<file path="config.mk">
export PLATFORM = ihp-sg13g2
export DESIGN_NAME = efb_wb_arbiter
export DESIGN_NICKNAME = d
export VERILOG_FILES = /design/src/rtl/efb_wb_arbiter.sv
export SDC_FILE = /design/constraint.sdc
export NUM_CORES = 1
export LEC_CHECK = 0
export ABC_AREA = 1
export BUFFER_PORTS_ARGS = -buffer_cell sg13g2_buf_2
export CELL_PAD_IN_SITES_DETAIL_PLACEMENT = 0
export CELL_PAD_IN_SITES_GLOBAL_PLACEMENT = 2
export CORE_ASPECT_RATIO = 1.75
export CORE_MARGIN = 35
export CORE_UTILIZATION = 25
export CTS_CLUSTER_SIZE = 7
export DETAILED_ROUTE_END_ITERATION = 16
export GPL_ROUTABILITY_DRIVEN = 0
export PLACE_DENSITY = 0.9
export SETUP_SLACK_MARGIN = 0.02
export SYNTH_ARGS = -nofsm -noshare
export SYNTH_HDL_FRONTEND = slang
export SYNTH_SLANG_ARGS = --single-unit
</file>
<file path="constraint.sdc">
create_clock -name clk -period 1.4 [get_ports clk]
set_clock_uncertainty 0.15 [all_clocks]
set_input_delay 0.14 -clock clk [delete_from_list [all_inputs] [get_ports clk]]
set_output_delay 0.14 -clock clk [all_outputs]
set_load 0.02 [all_outputs]
</file>
<file path="src/rtl/efb_wb_arbiter.sv">
// efb_wb_arbiter: shares the single 8-bit EFB Wishbone slave between two
// masters. Ownership lasts for a whole cyc burst, so one master's command
// sequence is never interleaved with the other's. A per-transfer watchdog
// aborts a strobed transfer that never sees an ack.
//
// Handshake: a transfer is requested while the master holds cyc and stb high
// and completes in the cycle the slave raises ack (ack is forwarded to the
// owner combinationally). cyc framing owns the bus; stb gaps inside a burst
// keep ownership. Non-owners see ack/err low and simply stay pending.
module efb_wb_arbiter #(
  parameter int ROUND_ROBIN    = 1,
  parameter int TIMEOUT_CYCLES = 255
) (
  input  logic       clk,
  input  logic       rst_n,
  input  logic       m0_cyc_i,
  input  logic       m0_stb_i,
  input  logic       m0_we_i,
  input  logic [7:0] m0_adr_i,
  input  logic [7:0] m0_dat_i,
  output logic [7:0] m0_dat_o,
  output logic       m0_ack_o,
  output logic       m0_err_o,
  input  logic       m1_cyc_i,
  input  logic       m1_stb_i,
  input  logic       m1_we_i,
  input  logic [7:0] m1_adr_i,
  input  logic [7:0] m1_dat_i,
  output logic [7:0] m1_dat_o,
  output logic       m1_ack_o,
  output logic       m1_err_o,
  output logic       s_cyc_o,
  output logic       s_stb_o,
  output logic       s_we_o,
  output logic [7:0] s_adr_o,
  output logic [7:0] s_dat_o,
  input  logic [7:0] s_dat_i,
  input  logic       s_ack_i,
  output logic [1:0] grant,
  output logic [1:0] dbg_state
);

  typedef enum logic [1:0] {
    ST_IDLE  = 2'd0,
    ST_OWN   = 2'd1,
    ST_ABORT = 2'd2
  } state_t;

  // Watchdog fires when the counter reaches TIMEOUT_CYCLES-1, i.e. in the
  // T-th consecutive strobed cycle without ack. T=0 disables it.
  localparam logic        WD_EN    = (TIMEOUT_CYCLES != 0);
  localparam logic [15:0] WD_LIMIT = 16'(TIMEOUT_CYCLES - 1);
  localparam logic        RR_EN    = (ROUND_ROBIN != 0);

  state_t      state_q, state_d;
  logic        owner_q, owner_d;          // 0 = m0, 1 = m1
  logic        last_owner_q, last_owner_d;
  logic [15:0] wd_cnt_q, wd_cnt_d;

  logic        own_cyc, own_stb, own_we;
  logic [7:0]  own_adr, own_dat;
  logic        stb_int;
  logic        own_ack, own_err;

  // Read data is broadcast; only the owner's ack qualifies it.
  assign m0_dat_o  = s_dat_i;
  assign m1_dat_o  = s_dat_i;
  assign dbg_state = state_q;

  // Grant is derived purely from registered state, so it only moves on edges.
  assign grant = (state_q == ST_IDLE) ? 2'b00 : (owner_q ? 2'b10 : 2'b01);

  // Select the current owner's request lines.
  always_comb begin
    own_cyc = owner_q ? m1_cyc_i : m0_cyc_i;
    own_stb = owner_q ? m1_stb_i : m0_stb_i;
    own_we  = owner_q ? m1_we_i  : m0_we_i;
    own_adr = owner_q ? m1_adr_i : m0_adr_i;
    own_dat = owner_q ? m1_dat_i : m0_dat_i;
  end

  // State register, owner tracking and watchdog counter.
  always_ff @(posedge clk) begin
    if (!rst_n) begin
      state_q      <= ST_IDLE;
      owner_q      <= 1'b0;
      last_owner_q <= 1'b1;
      wd_cnt_q     <= 16'd0;
    end else begin
      state_q      <= state_d;
      owner_q      <= owner_d;
      last_owner_q <= last_owner_d;
      wd_cnt_q     <= wd_cnt_d;
    end
  end

  // Next-state logic, slave-side mux and watchdog decision.
  always_comb begin
    state_d      = state_q;
    owner_d      = owner_q;
    last_owner_d = last_owner_q;
    s_cyc_o      = 1'b0;
    s_stb_o      = 1'b0;
    s_we_o       = 1'b0;
    s_adr_o      = 8'd0;
    s_dat_o      = 8'd0;
    stb_int      = 1'b0;
    own_ack      = 1'b0;
    own_err      = 1'b0;
    unique case (state_q)
      ST_IDLE: begin
        if (m0_cyc_i || m1_cyc_i) begin
          state_d = ST_OWN;
          if (m0_cyc_i && m1_cyc_i) begin
            owner_d = RR_EN ? ~last_owner_q : 1'b0;
          end else begin
            owner_d = m1_cyc_i;
          end
        end
      end
      ST_OWN: begin
        stb_int = own_cyc && own_stb;
        s_cyc_o = own_cyc;
        s_stb_o = stb_int;
        s_we_o  = own_we;
        s_adr_o = own_adr;
        s_dat_o = own_dat;
        own_ack = s_ack_i;
        own_err = WD_EN && stb_int && !s_ack_i && (wd_cnt_q == WD_LIMIT);
        if (!own_cyc) begin
          state_d      = ST_IDLE;
          last_owner_d = owner_q;
        end else if (own_err) begin
          state_d = ST_ABORT;
        end
      end
      ST_ABORT: begin
        if (!own_cyc) begin
          state_d      = ST_IDLE;
          last_owner_d = owner_q;
        end
      end
      default: state_d = ST_IDLE;
    endcase
  end

  // Counter runs only across consecutive strobed, unacked cycles of an owner.
  always_comb begin
    wd_cnt_d = 16'd0;
    if (state_q == ST_OWN && stb_int && !s_ack_i) begin
      wd_cnt_d = wd_cnt_q + 16'd1;
    end
  end

  // Route ack/err to the owner only.
  always_comb begin
    m0_ack_o = own_ack && !owner_q;
    m1_ack_o = own_ack &&  owner_q;
    m0_err_o = own_err && !owner_q;
    m1_err_o = own_err &&  owner_q;
  end

endmodule

</file>
<file path="ihp-sg13g2_excerpts/config.mk">
# From ihp-sg13g2/config.mk (excerpt)
# A value set with ?= is a default, which the design's own settings replace.
export DONT_USE_CELLS += \
sg13g2_lgcp_1 \
sg13g2_sighold \
sg13g2_slgcp_1 \
sg13g2_dfrbp_2
export CORE_MARGIN ?= 17.5
export PLACE_DENSITY ?= 0.65
export MIN_ROUTING_LAYER    ?= Metal2
export MAX_ROUTING_LAYER    ?= Metal5
</file>
<file path="ihp-sg13g2_excerpts/tech.lef">
# From ihp-sg13g2/lef/sg13g2_tech.lef (excerpt)
LAYER Metal1
  TYPE ROUTING ;
  DIRECTION HORIZONTAL ;
  PITCH 0.42 ;
  WIDTH 0.16 ;
END Metal1
LAYER Metal2
  TYPE ROUTING ;
  DIRECTION VERTICAL ;
  PITCH 0.48 ;
  WIDTH 0.20 ;
END Metal2
LAYER Metal3
  TYPE ROUTING ;
  DIRECTION HORIZONTAL ;
  PITCH 0.42 ;
  WIDTH 0.20 ;
END Metal3
LAYER Metal4
  TYPE ROUTING ;
  DIRECTION VERTICAL ;
  PITCH 0.48 ;
  WIDTH 0.20 ;
END Metal4
LAYER Metal5
  TYPE ROUTING ;
  DIRECTION HORIZONTAL ;
  PITCH 0.42 ;
  WIDTH 0.20 ;
END Metal5
# From ihp-sg13g2/lef/sg13g2_stdcell.lef (excerpt)
SITE CoreSite
  CLASS CORE ;
  SIZE 0.48 BY 3.78 ;
END CoreSite
</file>
<file path="ihp-sg13g2_excerpts/setRC.tcl">
# From ihp-sg13g2/setRC.tcl (excerpt)
# kohm/um and pF/um, for estimates until the routed wires are extracted.
set_layer_rc -layer Metal2 -resistance 2.53519E-03 -capacitance 1.69121E-04
set_layer_rc -layer Metal3 -resistance 1.54329E-03 -capacitance 1.82832E-04
set_layer_rc -layer Metal4 -resistance 6.31424E-04 -capacitance 1.66454E-04
set_layer_rc -layer Metal5 -resistance 6.84051E-04 -capacitance 8.57431E-05
set_wire_rc -signal -resistance 2.07259E-03 -capacitance 1.73072E-04
set_wire_rc -clock -resistance 2.48603E-03 -capacitance 1.44812E-04
</file>
<file path="ihp-sg13g2_excerpts/cells.lib">
/* Parts of the Liberty data used for synthesis and timing (excerpt, values as in the source).
   Cells: for some kinds of gate, the type with the most total area after synthesis (run 1). Some
   cells of the worst setup path after layout (run 1) are included. Delay tables are given for some
   arcs of that path, cut to the rows and columns near its slews and loads. Further tables are
   examples, with their first few index points only. Everything else is left out. */
/* ihp-sg13g2/lib/sg13g2_stdcell_typ_1p20V_25C.lib */
library (sg13g2_stdcell_typ_1p20V_25C) {
  delay_model : table_lookup;
  capacitive_load_unit (1,pf);
  leakage_power_unit : "1pW";
  time_unit : "1ns";
  voltage_unit : "1V";
  nom_temperature : 25;
  nom_voltage : 1.2;
  operating_conditions (sg13g2_stdcell_typ_1p20V_25C) {
    process : 1;
    temperature : 25;
    voltage : 1.2;
  }
  lu_table_template (TIMING_DELAY_7x7ds1) {
    variable_1 : input_net_transition;
    variable_2 : total_output_net_capacitance;
  }
  power_lut_template (passive_POWER_7x1ds1) {
    variable_1 : input_transition_time;
  }
  cell (sg13g2_a21oi_1) {
    area : 9.072;
    cell_leakage_power : 114.477;
    pin (Y) {
      direction : "output";
      function : "!((A1*A2)+B1)";
      max_capacitance : 0.3;
    }
    pin (A1) {
      direction : "input";
      capacitance : 0.00301392;
      rise_capacitance : 0.00298592;
      fall_capacitance : 0.00304192;
    }
    pin (A2) {
      direction : "input";
      capacitance : 0.00304949;
      rise_capacitance : 0.00309582;
      fall_capacitance : 0.00300316;
    }
    pin (B1) {
      direction : "input";
      capacitance : 0.00287829;
      rise_capacitance : 0.0029488;
      fall_capacitance : 0.00280779;
    }
  }
  cell (sg13g2_buf_2) {
    area : 9.072;
    pin (X) {
      direction : "output";
      function : "A";
      max_capacitance : 0.6;
      timing () {
        related_pin : "A";
        timing_sense : positive_unate;
        timing_type : combinational;
        cell_rise (TIMING_DELAY_7x7ds1) {
          index_1 ("0.0186, 0.0966, 0.174");
          index_2 ("0.001, 0.0468");
          values ( \
            "0.0560683, 0.126202", \
            "0.0935084, 0.164723", \
            "0.117733, 0.190429" \
          );
        }
      }
    }
    pin (A) {
      direction : "input";
      capacitance : 0.00261926;
      rise_capacitance : 0.002663;
      fall_capacitance : 0.00257552;
    }
  }
  cell (sg13g2_dfrbpq_1) {
    area : 48.9888;
    cell_leakage_power : 510.516;
    pin (Q) {
      direction : "output";
      function : "IQ";
      max_capacitance : 0.3;
    }
    pin (CLK) {
      direction : "input";
      capacitance : 0.00276968;
      rise_capacitance : 0.00296935;
      fall_capacitance : 0.00253673;
      internal_power () {
        rise_power (passive_POWER_7x1ds1) {
          index_1 ("0.0186, 0.0966, 0.174");
          values ( \
            "0.0110468, 0.0106605, 0.0106869" \
          );
        }
      }
    }
    pin (D) {
      direction : "input";
      capacitance : 0.00141962;
      rise_capacitance : 0.00140953;
      fall_capacitance : 0.00142972;
    }
    pin (RESET_B) {
      direction : "input";
      capacitance : 0.00508666;
      rise_capacitance : 0.00509659;
      fall_capacitance : 0.00507838;
    }
    ff (IQ,IQN) {
      clear : "RESET_B'";
      clocked_on : "CLK";
      next_state : "D";
    }
  }
  cell (sg13g2_dfrbpq_2) {
    area : 50.8032;
    pin (Q) {
      direction : "output";
      function : "IQ";
      max_capacitance : 0.6;
      timing () {
        related_pin : "CLK";
        timing_sense : non_unate;
        timing_type : rising_edge;
        cell_fall (TIMING_DELAY_7x7ds1) {
          index_1 ("0.0186, 0.0966, 0.174");
          index_2 ("0.001, 0.0468");
          values ( \
            "0.166796, 0.229169", \
            "0.204373, 0.266674", \
            "0.229688, 0.291984" \
          );
        }
      }
    }
    pin (CLK) {
      direction : "input";
      capacitance : 0.00277906;
      rise_capacitance : 0.00297907;
      fall_capacitance : 0.00254571;
    }
    pin (D) {
      direction : "input";
      capacitance : 0.00142328;
      rise_capacitance : 0.00141333;
      fall_capacitance : 0.00143324;
    }
    pin (RESET_B) {
      direction : "input";
      capacitance : 0.00513072;
      rise_capacitance : 0.00514108;
      fall_capacitance : 0.00512209;
    }
    ff (IQ,IQN) {
      clear : "RESET_B'";
      clocked_on : "CLK";
      next_state : "D";
    }
  }
  cell (sg13g2_inv_1) {
    area : 5.4432;
    cell_leakage_power : 63.0032;
    pin (Y) {
      direction : "output";
      function : "!(A)";
      max_capacitance : 0.3;
    }
    pin (A) {
      direction : "input";
      capacitance : 0.00286745;
      rise_capacitance : 0.0029192;
      fall_capacitance : 0.00281571;
    }
  }
  cell (sg13g2_nand3_1) {
    area : 9.072;
    pin (Y) {
      direction : "output";
      function : "!(A*B*C)";
      max_capacitance : 0.3;
      timing () {
        related_pin : "A";
        timing_sense : negative_unate;
        timing_type : combinational;
        cell_fall (TIMING_DELAY_7x7ds1) {
          index_1 ("0.0186, 0.0966, 0.174");
          index_2 ("0.001, 0.0234, 0.039");
          values ( \
            "0.0439296, 0.180243, 0.273306", \
            "0.0694206, 0.217081, 0.310674", \
            "0.0856332, 0.252329, 0.347774" \
          );
        }
      }
    }
    pin (A) {
      direction : "input";
      capacitance : 0.00287977;
      rise_capacitance : 0.00291574;
      fall_capacitance : 0.0028438;
    }
    pin (B) {
      direction : "input";
      capacitance : 0.00300949;
      rise_capacitance : 0.00311491;
      fall_capacitance : 0.00290407;
    }
    pin (C) {
      direction : "input";
      capacitance : 0.00297917;
      rise_capacitance : 0.00310025;
      fall_capacitance : 0.00285809;
    }
  }
  cell (sg13g2_nor2_1) {
    area : 7.2576;
    cell_leakage_power : 82.9235;
    pin (Y) {
      direction : "output";
      function : "!(A+B)";
      max_capacitance : 0.3;
      timing () {
        related_pin : "A";
        timing_sense : negative_unate;
        timing_type : combinational;
        cell_rise (TIMING_DELAY_7x7ds1) {
          index_1 ("0.0966, 0.174");
          index_2 ("0.001, 0.0234");
          values ( \
            "0.0656106, 0.20404", \
            "0.078468, 0.231196" \
          );
        }
      }
    }
    pin (A) {
      direction : "input";
      capacitance : 0.00304068;
      rise_capacitance : 0.00301218;
      fall_capacitance : 0.00306918;
    }
    pin (B) {
      direction : "input";
      capacitance : 0.00291906;
      rise_capacitance : 0.00299277;
      fall_capacitance : 0.00284534;
    }
  }
  cell (sg13g2_nor4_2) {
    area : 21.7728;
    pin (Y) {
      direction : "output";
      function : "!(A+B+C+D)";
      max_capacitance : 0.6;
      timing () {
        related_pin : "A";
        timing_sense : negative_unate;
        timing_type : combinational;
        cell_rise (TIMING_DELAY_7x7ds1) {
          index_1 ("0.0186, 0.0966, 0.174");
          index_2 ("0.001, 0.0468, 0.078");
          values ( \
            "0.111204, 0.386114, 0.570494", \
            "0.13666, 0.41212, 0.597162", \
            "0.153314, 0.431654, 0.616906" \
          );
        }
      }
    }
    pin (A) {
      direction : "input";
      capacitance : 0.00575888;
      rise_capacitance : 0.00569235;
      fall_capacitance : 0.0058254;
    }
    pin (B) {
      direction : "input";
      capacitance : 0.00571716;
      rise_capacitance : 0.00569981;
      fall_capacitance : 0.0057345;
    }
    pin (C) {
      direction : "input";
      capacitance : 0.00567206;
      rise_capacitance : 0.00570015;
      fall_capacitance : 0.00564397;
    }
    pin (D) {
      direction : "input";
      capacitance : 0.00553397;
      rise_capacitance : 0.00571868;
      fall_capacitance : 0.00534926;
    }
  }
  cell (sg13g2_o21ai_1) {
    area : 9.072;
    cell_leakage_power : 126.64;
    pin (Y) {
      direction : "output";
      function : "!((A1+A2)*B1)";
      max_capacitance : 0.3;
    }
    pin (A1) {
      direction : "input";
      capacitance : 0.00337155;
      rise_capacitance : 0.00346418;
      fall_capacitance : 0.00327892;
    }
    pin (A2) {
      direction : "input";
      capacitance : 0.0033406;
      rise_capacitance : 0.00352754;
      fall_capacitance : 0.00315366;
    }
    pin (B1) {
      direction : "input";
      capacitance : 0.00320963;
      rise_capacitance : 0.00329962;
      fall_capacitance : 0.00311964;
    }
  }
}
</file>
== After elaboration in Yosys (flattened, before gate mapping) ==
Cells that the tools add are included.

* Bits in registers: 20
* Output and inout port bits: 43
* Word-level logic and storage cells: 52

* Add/sub/neg operators: 1
* Eq/ne operators: 6
* Multiplexer cells: 20
* Bitwise gates (word level): 2
* Reduce and logical (&&, ||, !) cells: 19

{| class="wikitable"
|+ Operator list
! operator !! number
|-
| $mux W8 || 4
|-
| $add A16 B1 Y16 const B || 1
|-
| $eq A16 B8 Y1 const B || 1
|-
| $mux W2 || 6
|-
| $logic_and A1 B1 Y1 || 10
|-
| $mux W1 || 9
|-
| $pmux W2 S3 || 1
|-
| $reduce_and A2 Y1 || 3
|-
| $ne A3 B3 Y1 const B || 1
|-
| $reduce_and A3 Y1 || 1
|-
| $eq A2 B1 Y1 const B || 1
|-
| $eq A2 B2 Y1 const B || 1
|-
| $logic_not A1 Y1 || 2
|-
| $logic_not A2 Y1 || 1
|-
| $ne A2 B1 Y1 const B || 1
|-
| $ne A2 B2 Y1 const B || 1
|-
| $not A1 Y1 || 2
|-
| $reduce_or A2 Y1 || 1
|-
| $logic_or A1 B1 Y1 || 1
|}

== Depth between registers and ports, before layout ==
Gate-level depths: netlist (run 1).

* Word-level depth: 7
* Gate-level depth with buffers: 9

== Worst setup path after synthesis (run 1) ==
Ideal clock, no wire load.

* Kind: register -> register
* Start: reg state_q[0], in the netlist dbg_state[0]
* End: reg wd_cnt_q[10]
* Data arrival time: 1.109 ns
* Data required time: 1.125 ns
* Path slack: 0.016 ns
* Cell stages (with the launch flop): 8
* Clock period less this slack: 1.384 ns
* Path through: dfrbpq_1 > inv_2 > nor2_2 > inv_2 > nor3_2 > nand3_1 > buf_4 > nor3_2

* Cells in the longest elaborated chain, start to end: 5

{| class="wikitable"
|+ Ends and longest elaborated chain
! item !! line !! text
|-
| start: declaration || 55 || <nowiki>state_t state_q, state_d;</nowiki>
|-
| start signal: assignment || 90 || <nowiki>state_q <= state_d;</nowiki>
|-
| $eq A2 B1 Y1 || - ||
|-
| $mux W1 || - ||
|-
| named net s_stb_o || 33 || <nowiki>output logic s_stb_o,</nowiki>
|-
| $logic_and A1 B1 Y1 (2 in a row) || 150 || <nowiki>if (state_q == ST_OWN && stb_int && !s_ack_i) begin</nowiki>
|-
| $reduce_and A2 Y1 (no source line) || - ||
|-
| end signal: assignment || 93 || <nowiki>wd_cnt_q <= wd_cnt_d;</nowiki>
|-
| end: declaration || 58 || <nowiki>logic [15:0] wd_cnt_q, wd_cnt_d;</nowiki>
|}

The timed path passes the listed nets, and every way through them passes these cells.
A chain may end at the register's enable or synchronous reset.

== Worst setup path in the final report (run 1) ==
* Start: reg wd_cnt_q[11]
* End: out m1_err_o

* Cells in the longest elaborated chain, start to end: 4

{| class="wikitable"
|+ Ends and longest elaborated chain
! item !! line !! text
|-
| $eq A16 B8 Y1 || 129 || <nowiki>own_err = WD_EN && stb_int && !s_ack_i && (wd_cnt_q == WD_LIMIT);</nowiki>
|-
| $logic_and A1 B1 Y1 || 129 ||
|-
| $mux W1 || 110 || <nowiki>unique case (state_q)</nowiki>
|-
| $logic_and A1 B1 Y1 || 160 || <nowiki>m1_err_o = own_err && owner_q;</nowiki>
|-
| end: declaration || 31 || <nowiki>output logic m1_err_o,</nowiki>
|}

Every way passes these cells.

== The excerpt's cells in the synthesized netlist (run 1) ==
{| class="wikitable"
|+ Cells by type
! cell !! number !! total area (µm²)
|-
| dfrbpq_1 || 20 || 979.8
|-
| inv_1 || 40 || 217.7
|-
| a21oi_1 || 22 || 199.6
|-
| o21ai_1 || 21 || 190.5
|-
| nor2_1 || 26 || 188.7
|-
| nand3_1 || 5 || 45.4
|-
| nor4_2 || 1 || 21.8
|-
| types not in the excerpt (17) || 76 || 716.7
|-
| total || 211 || 2560.1
|}

== Slew, load and delay along the final worst setup path (run 1) ==
With extracted wires. A load is pins plus wire; the timer also models wire resistance, so a delay can differ from the table's value at that load.

* Kind: register -> output
* Launch clock arrival: 0.1865 ns

{| class="wikitable"
|+ Arcs
! cell !! timing arc !! edge in and out !! input wire delay (ns) !! input slew (ns) !! fanout !! output load (pF) !! arc delay (ns) !! output arrival (ns)
|-
| dfrbpq_2 || CLK->Q || rise->fall || 0.0000 || 0.0410 || 2 || 0.0139 || 0.1950 || 0.3814
|-
| nor4_2 || A->Y || fall->rise || 0.0003 || 0.0344 || 1 || 0.0055 || 0.1435 || 0.5252
|-
| nand4_1 || A->Y || rise->fall || 0.0000 || 0.1110 || 1 || 0.0064 || 0.1323 || 0.6575
|-
| nor3_2 || C->Y || fall->rise || 0.0001 || 0.1146 || 2 || 0.0074 || 0.1033 || 0.7609
|-
| nand3_1 || A->Y || rise->fall || 0.0001 || 0.0943 || 2 || 0.0088 || 0.1198 || 0.8807
|-
| nor2_1 || A->Y || fall->rise || 0.0001 || 0.1019 || 1 || 0.0037 || 0.0832 || 0.9640
|-
| buf_2 || A->X || rise->rise || 0.0000 || 0.0562 || 1 || 0.0316 || 0.1208 || 1.0848
|}

* Data arrival time: 1.0858 ns
* Data required time: 1.1100 ns
* Path slack: 0.0242 ns

==> impl_metrics.csv, run 1 <==
group,metric,value,unit
power,power.total,1.32,mW
logic_synthesis,ys_types,24,
floorplanning,fp.coreArea,9810,um2
grt,grt_pass1_wl,10.9,mm
logic_synthesis,yosys_register_bits,20,
placed_design,dp.cells,292,
sta,hold_viol_final,0,
layout,num_antenna_cells,0,
floorplanning,num_tap_cells,0,
setup_path,startpoint_type,"register",
placed_design,io_buffer_count,67,
grt,grt_usage,0.0340,
logic_synthesis,yosys_warnings,1,
sta,min_period,1.38,ns
min_path,hold_end,"owner_q$_SDFFE_PN0P_",
sta,drv_fanout,0,
setup_path,worstPathRequired,1.11,ns
cts,clk_path_buf_depth,2,
run,maxCapViolCount,0,
outcome,status,"finished clean",
sta,setup_viol,0,
cts,cts_tree,"built",
drt,drc,0,
layout,drive_gt1_frac,0.369,
cts,htree_levels,2,
drt,wl_metal2,3.47,mm
layout,post-route-util,0.361,
power,seq_power_share,0.599,
setup_path,r2r_cells,7,
logic_synthesis,synthCells,211,
cts,cts_made_buffers,5,
logic_synthesis,syn-cell-area,2560,um2
floorplanning,die_w,146,um
setup_path,end_kind,"primary output",
min_path,holdPathStages,3,
drt,wirelength,7.73,mm
sta,slew_headroom,0.916,
min_path,hold_start,"m0_cyc_i",
setup_path,reg2reg_to,"wd_cnt_q[15]$_SDFF_PN0_",
placed_design,place_hpwl,6.73,mm
sta,maxSlewViolCount,0,
drt,vias,1528,
power,combPwrFrac,0.204,
power,internal_power,1.02,mW
layout,layout.cells.non_filler,309,
cts,clock_sinks,20,
grt,antenna_found_initial,0,
sta,fmax,727,MHz
setup_path,r2r-start,"wd_cnt_q[0]$_SDFF_PN0_",
cts,clkTransAtPathRegs,0.04,ns
cts,clk_latency,0.19,ns
drt,wl_per_cell,25.0,um
logic_synthesis,synth_ff_type,"dfrbpq_1",
grt,grt-ovfl-total,0,
setup_path,rrSetupSlack,0.06,ns
layout,area_growth,38.4,%
power,power_frac_clock,0.197,
drt,via_per_inst,4.94,
floorplanning,die_area,29900,um2
min_path,hp-class,"input pin to register",
grt,grt_pass1_vias,1540,
floorplanning,start_util,0.261,
drt,wl_metal3,4.23,mm
drt,drt_iter0_drc,36,
logic_synthesis,synth.yosys.seq_area_share,0.383,
power,powerDensity,372,nW/um2
logic_synthesis,avgSynthCellArea,12.1,um2
floorplanning,fp-row-count,34,
setup_path,crit_path_max_fanout,2,
setup_path,arrival,1.09,ns
layout,nets,360,
drt,wl_metal4,28,um
power,worst_ir_drop_vdd,5.83,mV
cts,clockRootBuffer,"buf_4",
drt,ant_nets,0,
floorplanning,dieHeight,204,um
sta,worstMarginPinSlew,0.211,ns
sta,finalCritPeriodShare,0.983,
floorplanning,io_pins,92,
sta,rsz0062_at_grt,"true",
power,p_leak,404,nW
sta,timing.hold.ws,0.0711,ns
setup_path,path_class,"register to primary output",
drt,drtPass1Iterations,4,
power,switchingPower,0.292,mW
grt,grt_max_degree,9,
power,swShare,0.222,
==> per-layer routing <==
layer,track usage,share of wire,up-vias
Metal4,0.000294,0.0036,0
Metal2,0.0701,0.45,666
Metal3,0.0657,0.55,11
Metal5,0,0,-
Metal1,-,-,851
==> cell families after synthesis <==
| logic type | count (synthesis) | share of synthesized area |
|---|---|---|
| simple gates | 81 | 0.297 |
| flops | 20 | 0.383 |
| compound gates | 44 | 0.157 |
| buf+inv | 65 | 0.160 |
| other cells | 1 | 0.00283 |
==> final cells by class <==
type	count	area [um2]
fill	671	6270
timing repair buffer	96	889
multi-input combinational	125	1200
sequential	20	998
tie	20	145
clock buffer	5	72.6
inverter	43	243
==> synthesized netlist by cell type, types with 2 or more instances <==
library cell / number / area [um2]
nand3_1: 5 / 45.4
nor3_2: 10 / 163
nor3_1: 8 / 72.6
inv_2: 2 / 14.5
buf_1: 21 / 152
nand2_1: 18 / 131
nor2_1: 26 / 189
o21ai_1: 21 / 191
dfrbpq_1: 20 / 980
nor2_2: 2 / 21.8
nor2b_1: 3 / 27.2
inv_1: 40 / 218
nand4_1: 3 / 32.7
a21oi_1: 22 / 200
==> worst max-delay path: stages, from the launching register on <==
cell and delay (ns):
dfrbpq_2 0.19, nor4_2 0.14, nand4_1 0.13, nor3_2 0.10, nand3_1 0.12, nor2_1 0.08
buf_2 0.12
==> timing repair <==
| item | in CTS | in global routing |
|---|---|---|
| setup buffers | 6 | 5 |
| hold buffers | 1 | 0 |
| pin swaps | 3 | 8 |
| resized for setup | 13 | 18 |
| hold endpoints to repair | 1 | 0 |
| setup endpoints to repair | 9 | 16 |
==> registers in the layout, summed over array words and instances, names as in the netlist <==
| signal | count |
|---|---|
| dbg_state | 2 |
| last_owner_q | 1 |
| owner_q | 1 |
| wd_cnt_q | 16 |
==> power by group through the flow <==
stage / Clock [mW] / Sequential, mW / Combinational [mW]
final: 0.260 / 0.788 / 0.269
after global routing: 0.293 / 0.787 / 0.296
after CTS: 0.271 / 0.786 / 0.262
after detailed placement: 0 / 0.795 / 0.253
after global placement: 0 / 0.795 / 0.252
after floorplan: 0 / 0.799 / 0.149
==> cell usage in the layout (no fill, tap or decap), drive strengths merged, types with 5 or more instances in the layout <==
cell    synthesis  layout
nand2          19      19
buf            22     100
dfrbpq         20      20
o21ai          21      21
nor3           18      18
a21oi          22      22
tiehi           1      20
nand3           5       5
nor2           28      28
inv            43      43
==> stage by stage <==
stage | TNS (ns) | setup WS (ns) | instance area, um2
floorplan | 0 | 0.0335 | 2700
finish | 0 | 0.0242 | 3540
CTS | -0.0123 | -0.00837 | 3440
detailed placement | 0 | 0.0250 | 3260
global placement | 0 | 0.0233 | 3260
global route | -0.260 | -0.0748 | 3540
==> worst max path at each step <==
stage                                  startpoint                       to  cells past startpoint
after detailed placement   wd_cnt_q[0]$_SDFF_PN0_  wd_cnt_q[15]$_SDFF_PN0_                      7
after global routing      wd_cnt_q[11]$_SDFF_PN0_                 m1_err_o                      6
after global placement     wd_cnt_q[0]$_SDFF_PN0_  wd_cnt_q[15]$_SDFF_PN0_                      7
after CTS                 wd_cnt_q[11]$_SDFF_PN0_                 m1_err_o                      6
after floorplan              owner_q$_SDFFE_PN0P_  wd_cnt_q[10]$_SDFF_PN0_                      7
final                     wd_cnt_q[11]$_SDFF_PN0_                 m1_err_o                      6
Note: power is estimated with default switching activity, not from simulation.
==> run 2, diff against run 1 <==
--- a/config.mk
+++ b/config.mk
@@ -9,7 +9,7 @@
 export BUFFER_PORTS_ARGS = -buffer_cell sg13g2_buf_2
 export CELL_PAD_IN_SITES_DETAIL_PLACEMENT = 0
 export CELL_PAD_IN_SITES_GLOBAL_PLACEMENT = 2
-export CORE_ASPECT_RATIO = 1.75
+export CORE_ASPECT_RATIO = 0.8
 export CORE_MARGIN = 35
 export CORE_UTILIZATION = 25
 export CTS_CLUSTER_SIZE = 7
==> impl_metrics.csv, run 2 (synthesized netlist as in run 1, its figures left out) <==
group,metric,value,unit
cts,clock_sinks,20,
setup_path,r2r-start,"wd_cnt_q[12]$_SDFF_PN0_",
setup_path,arrival,1.14,ns
floorplanning,dieHeight,161,um
floorplanning,fp-row-count,23,
sta,min_period,1.43,ns
placed_design,dp.cells,296,
min_path,hold_end,"owner_q$_SDFFE_PN0P_",
setup_path,worstPathRequired,1.11,ns
grt,grt_pass1_vias,1539,
drt,wl_metal3,3.38,mm
setup_path,r2r_cells,11,
drt,wl_metal4,43,um
placed_design,io_buffer_count,67,
sta,hold_viol_final,0,
layout,layout.cells.non_filler,309,
setup_path,crit_path_max_fanout,2,
power,powerDensity,368,nW/um2
outcome,status,"finished with violations",
drt,via_per_inst,4.93,
setup_path,end_kind,"primary output",
drt,drc,0,
drt,wl_per_cell,24.2,um
cts,cts_tree,"built",
run,maxCapViolCount,0,
drt,wl_metal2,4.05,mm
setup_path,crit_start,"wd_cnt_q[12]$_SDFF_PN0_",
sta,worst_slack,-0.0261,ns
sta,slew_headroom,0.907,
power,p_leak,403,nW
cts,clk_path_buf_depth,2,
min_path,hold_start,"m0_cyc_i",
setup_path,path_class,"register to primary output",
drt,drt_iter0_drc,47,
setup_path,startpoint_type,"register",
setup_path,reg2reg_to,"dbg_state[1]$_SDFFE_PN0P_",
drt,vias,1523,
layout,final_common_cell,"buf_2",
layout,area_growth,39.5,%
drt,wirelength,7.48,mm
min_path,holdPathStages,3,
sta,fmax,701,MHz
sta,rsz0062_at_grt,"true",
layout,stdcell_area,3570,um2
sta,finalCritPeriodShare,1.02,
floorplanning,io_pins,92,
grt,grt_pass1_wl,10.3,mm
cts,htree_levels,2,
floorplanning,num_tap_cells,0,
layout,largest_register,"wd_cnt_q",
setup_path,rrSetupSlack,0.01,ns
cts,clkTransAtPathRegs,0.04,ns
sta,worstMarginPinSlew,0.234,ns
layout,drive_gt1_frac,0.382,
grt,grt-ovfl-total,0,
grt,grt_max_degree,9,
sta,drv_fanout,0,
cts,clockRootBuffer,"buf_4",
layout,num_antenna_cells,0,
grt,antenna_found_initial,0,
floorplanning,fp.coreArea,9810,um2
sta,maxSlewViolCount,0,
layout,mostFrequentLayoutCells,"buf_2 (69), inv_1 (38), nor2_1 (25), o21ai_1 (21)",
outcome,violations,"setup timing",
placed_design,place_hpwl,6.35,mm
cts,clk_latency,0.19,ns
grt,grt_usage,0.0319,
floorplanning,die_w,183,um
drt,drtPass1Iterations,4,
sta,setup_viol,2,
min_path,hp-class,"input pin to register",
floorplanning,die_area,29400,um2
cts,cts_made_buffers,5,
layout,largest_reg_flops,16,
power,worst_ir_drop_vdd,4.17,mV
placed_design,postPlaceCellArea,3310,um2
layout,nets,360,
drt,ant_nets,0,
floorplanning,start_util,0.261,
[run 2: worst max path at each step]
stage | slack [ns] | cells after the start | endpoint
global placement | 0.06 | 6 | m1_err_o
CTS | -0.04 | 6 | m1_err_o
finish | -0.03 | 6 | m1_err_o
global route | -0.14 | 6 | m1_err_o
floorplan | 0.03 | 7 | wd_cnt_q[10]$_SDFF_PN0_
detailed placement | 0.07 | 7 | m1_err_o
[run 2: critical path: stages (launching register included)]
cell      delay [ns]
dfrbpq_2        0.20
nor4_2          0.15
nand4_1         0.14
nor3_2          0.11
nand3_1         0.13
nor2_1          0.09
buf_2           0.12
[run 2: metal layers]
layer,track usage,part of all wire
Metal5,0,0
Metal2,0.0715,0.54
Metal4,0.000147,0.0057
Metal3,0.0570,0.45
[run 2: timing repair]
action	4_1_cts	5_1_grt
endpoints found under the setup margin	13	22
hold buffers	1	0
setup buffers	7	0
pin swaps	2	5
gates resized for setup	13	18
cloned	0	0
hold endpoints to repair	1	0
[run 2: cell type report]
| type | count | area [um2] |
|---|---|---|
| Fill cell | 662 | 6230 |
| Multi-Input combinational cell | 125 | 1210 |
| Sequential cell | 20 | 992 |
| Timing Repair Buffer | 96 | 905 |
| Inverter | 43 | 247 |
| Tie cell | 20 | 145 |
| Clock buffer | 5 | 72.6 |
[run 2: through the flow]
stage / hold slack, ns / TNS, ns / setup WS, ns / total power [mW] / util
floorplan: 0.0771 / 0 / 0.0335 / 0.948 / -
global placement: 0.130 / 0 / 0.0648 / 1.05 / 0.337
detailed placement: 0.130 / 0 / 0.0723 / 1.05 / 0.337
CTS: 0.0643 / -0.251 / -0.0425 / 1.31 / 0.357
global route: 0.0792 / -0.411 / -0.143 / 1.37 / 0.364
finish: 0.0682 / -0.0379 / -0.0261 / 1.32 / 0.364
[run 2: power breakdown]
part           switching [mW]  internal, mW  total [mW]
logic                   0.160         0.114       0.274
clock network           0.121         0.131       0.252
registers             0.00594         0.784       0.790
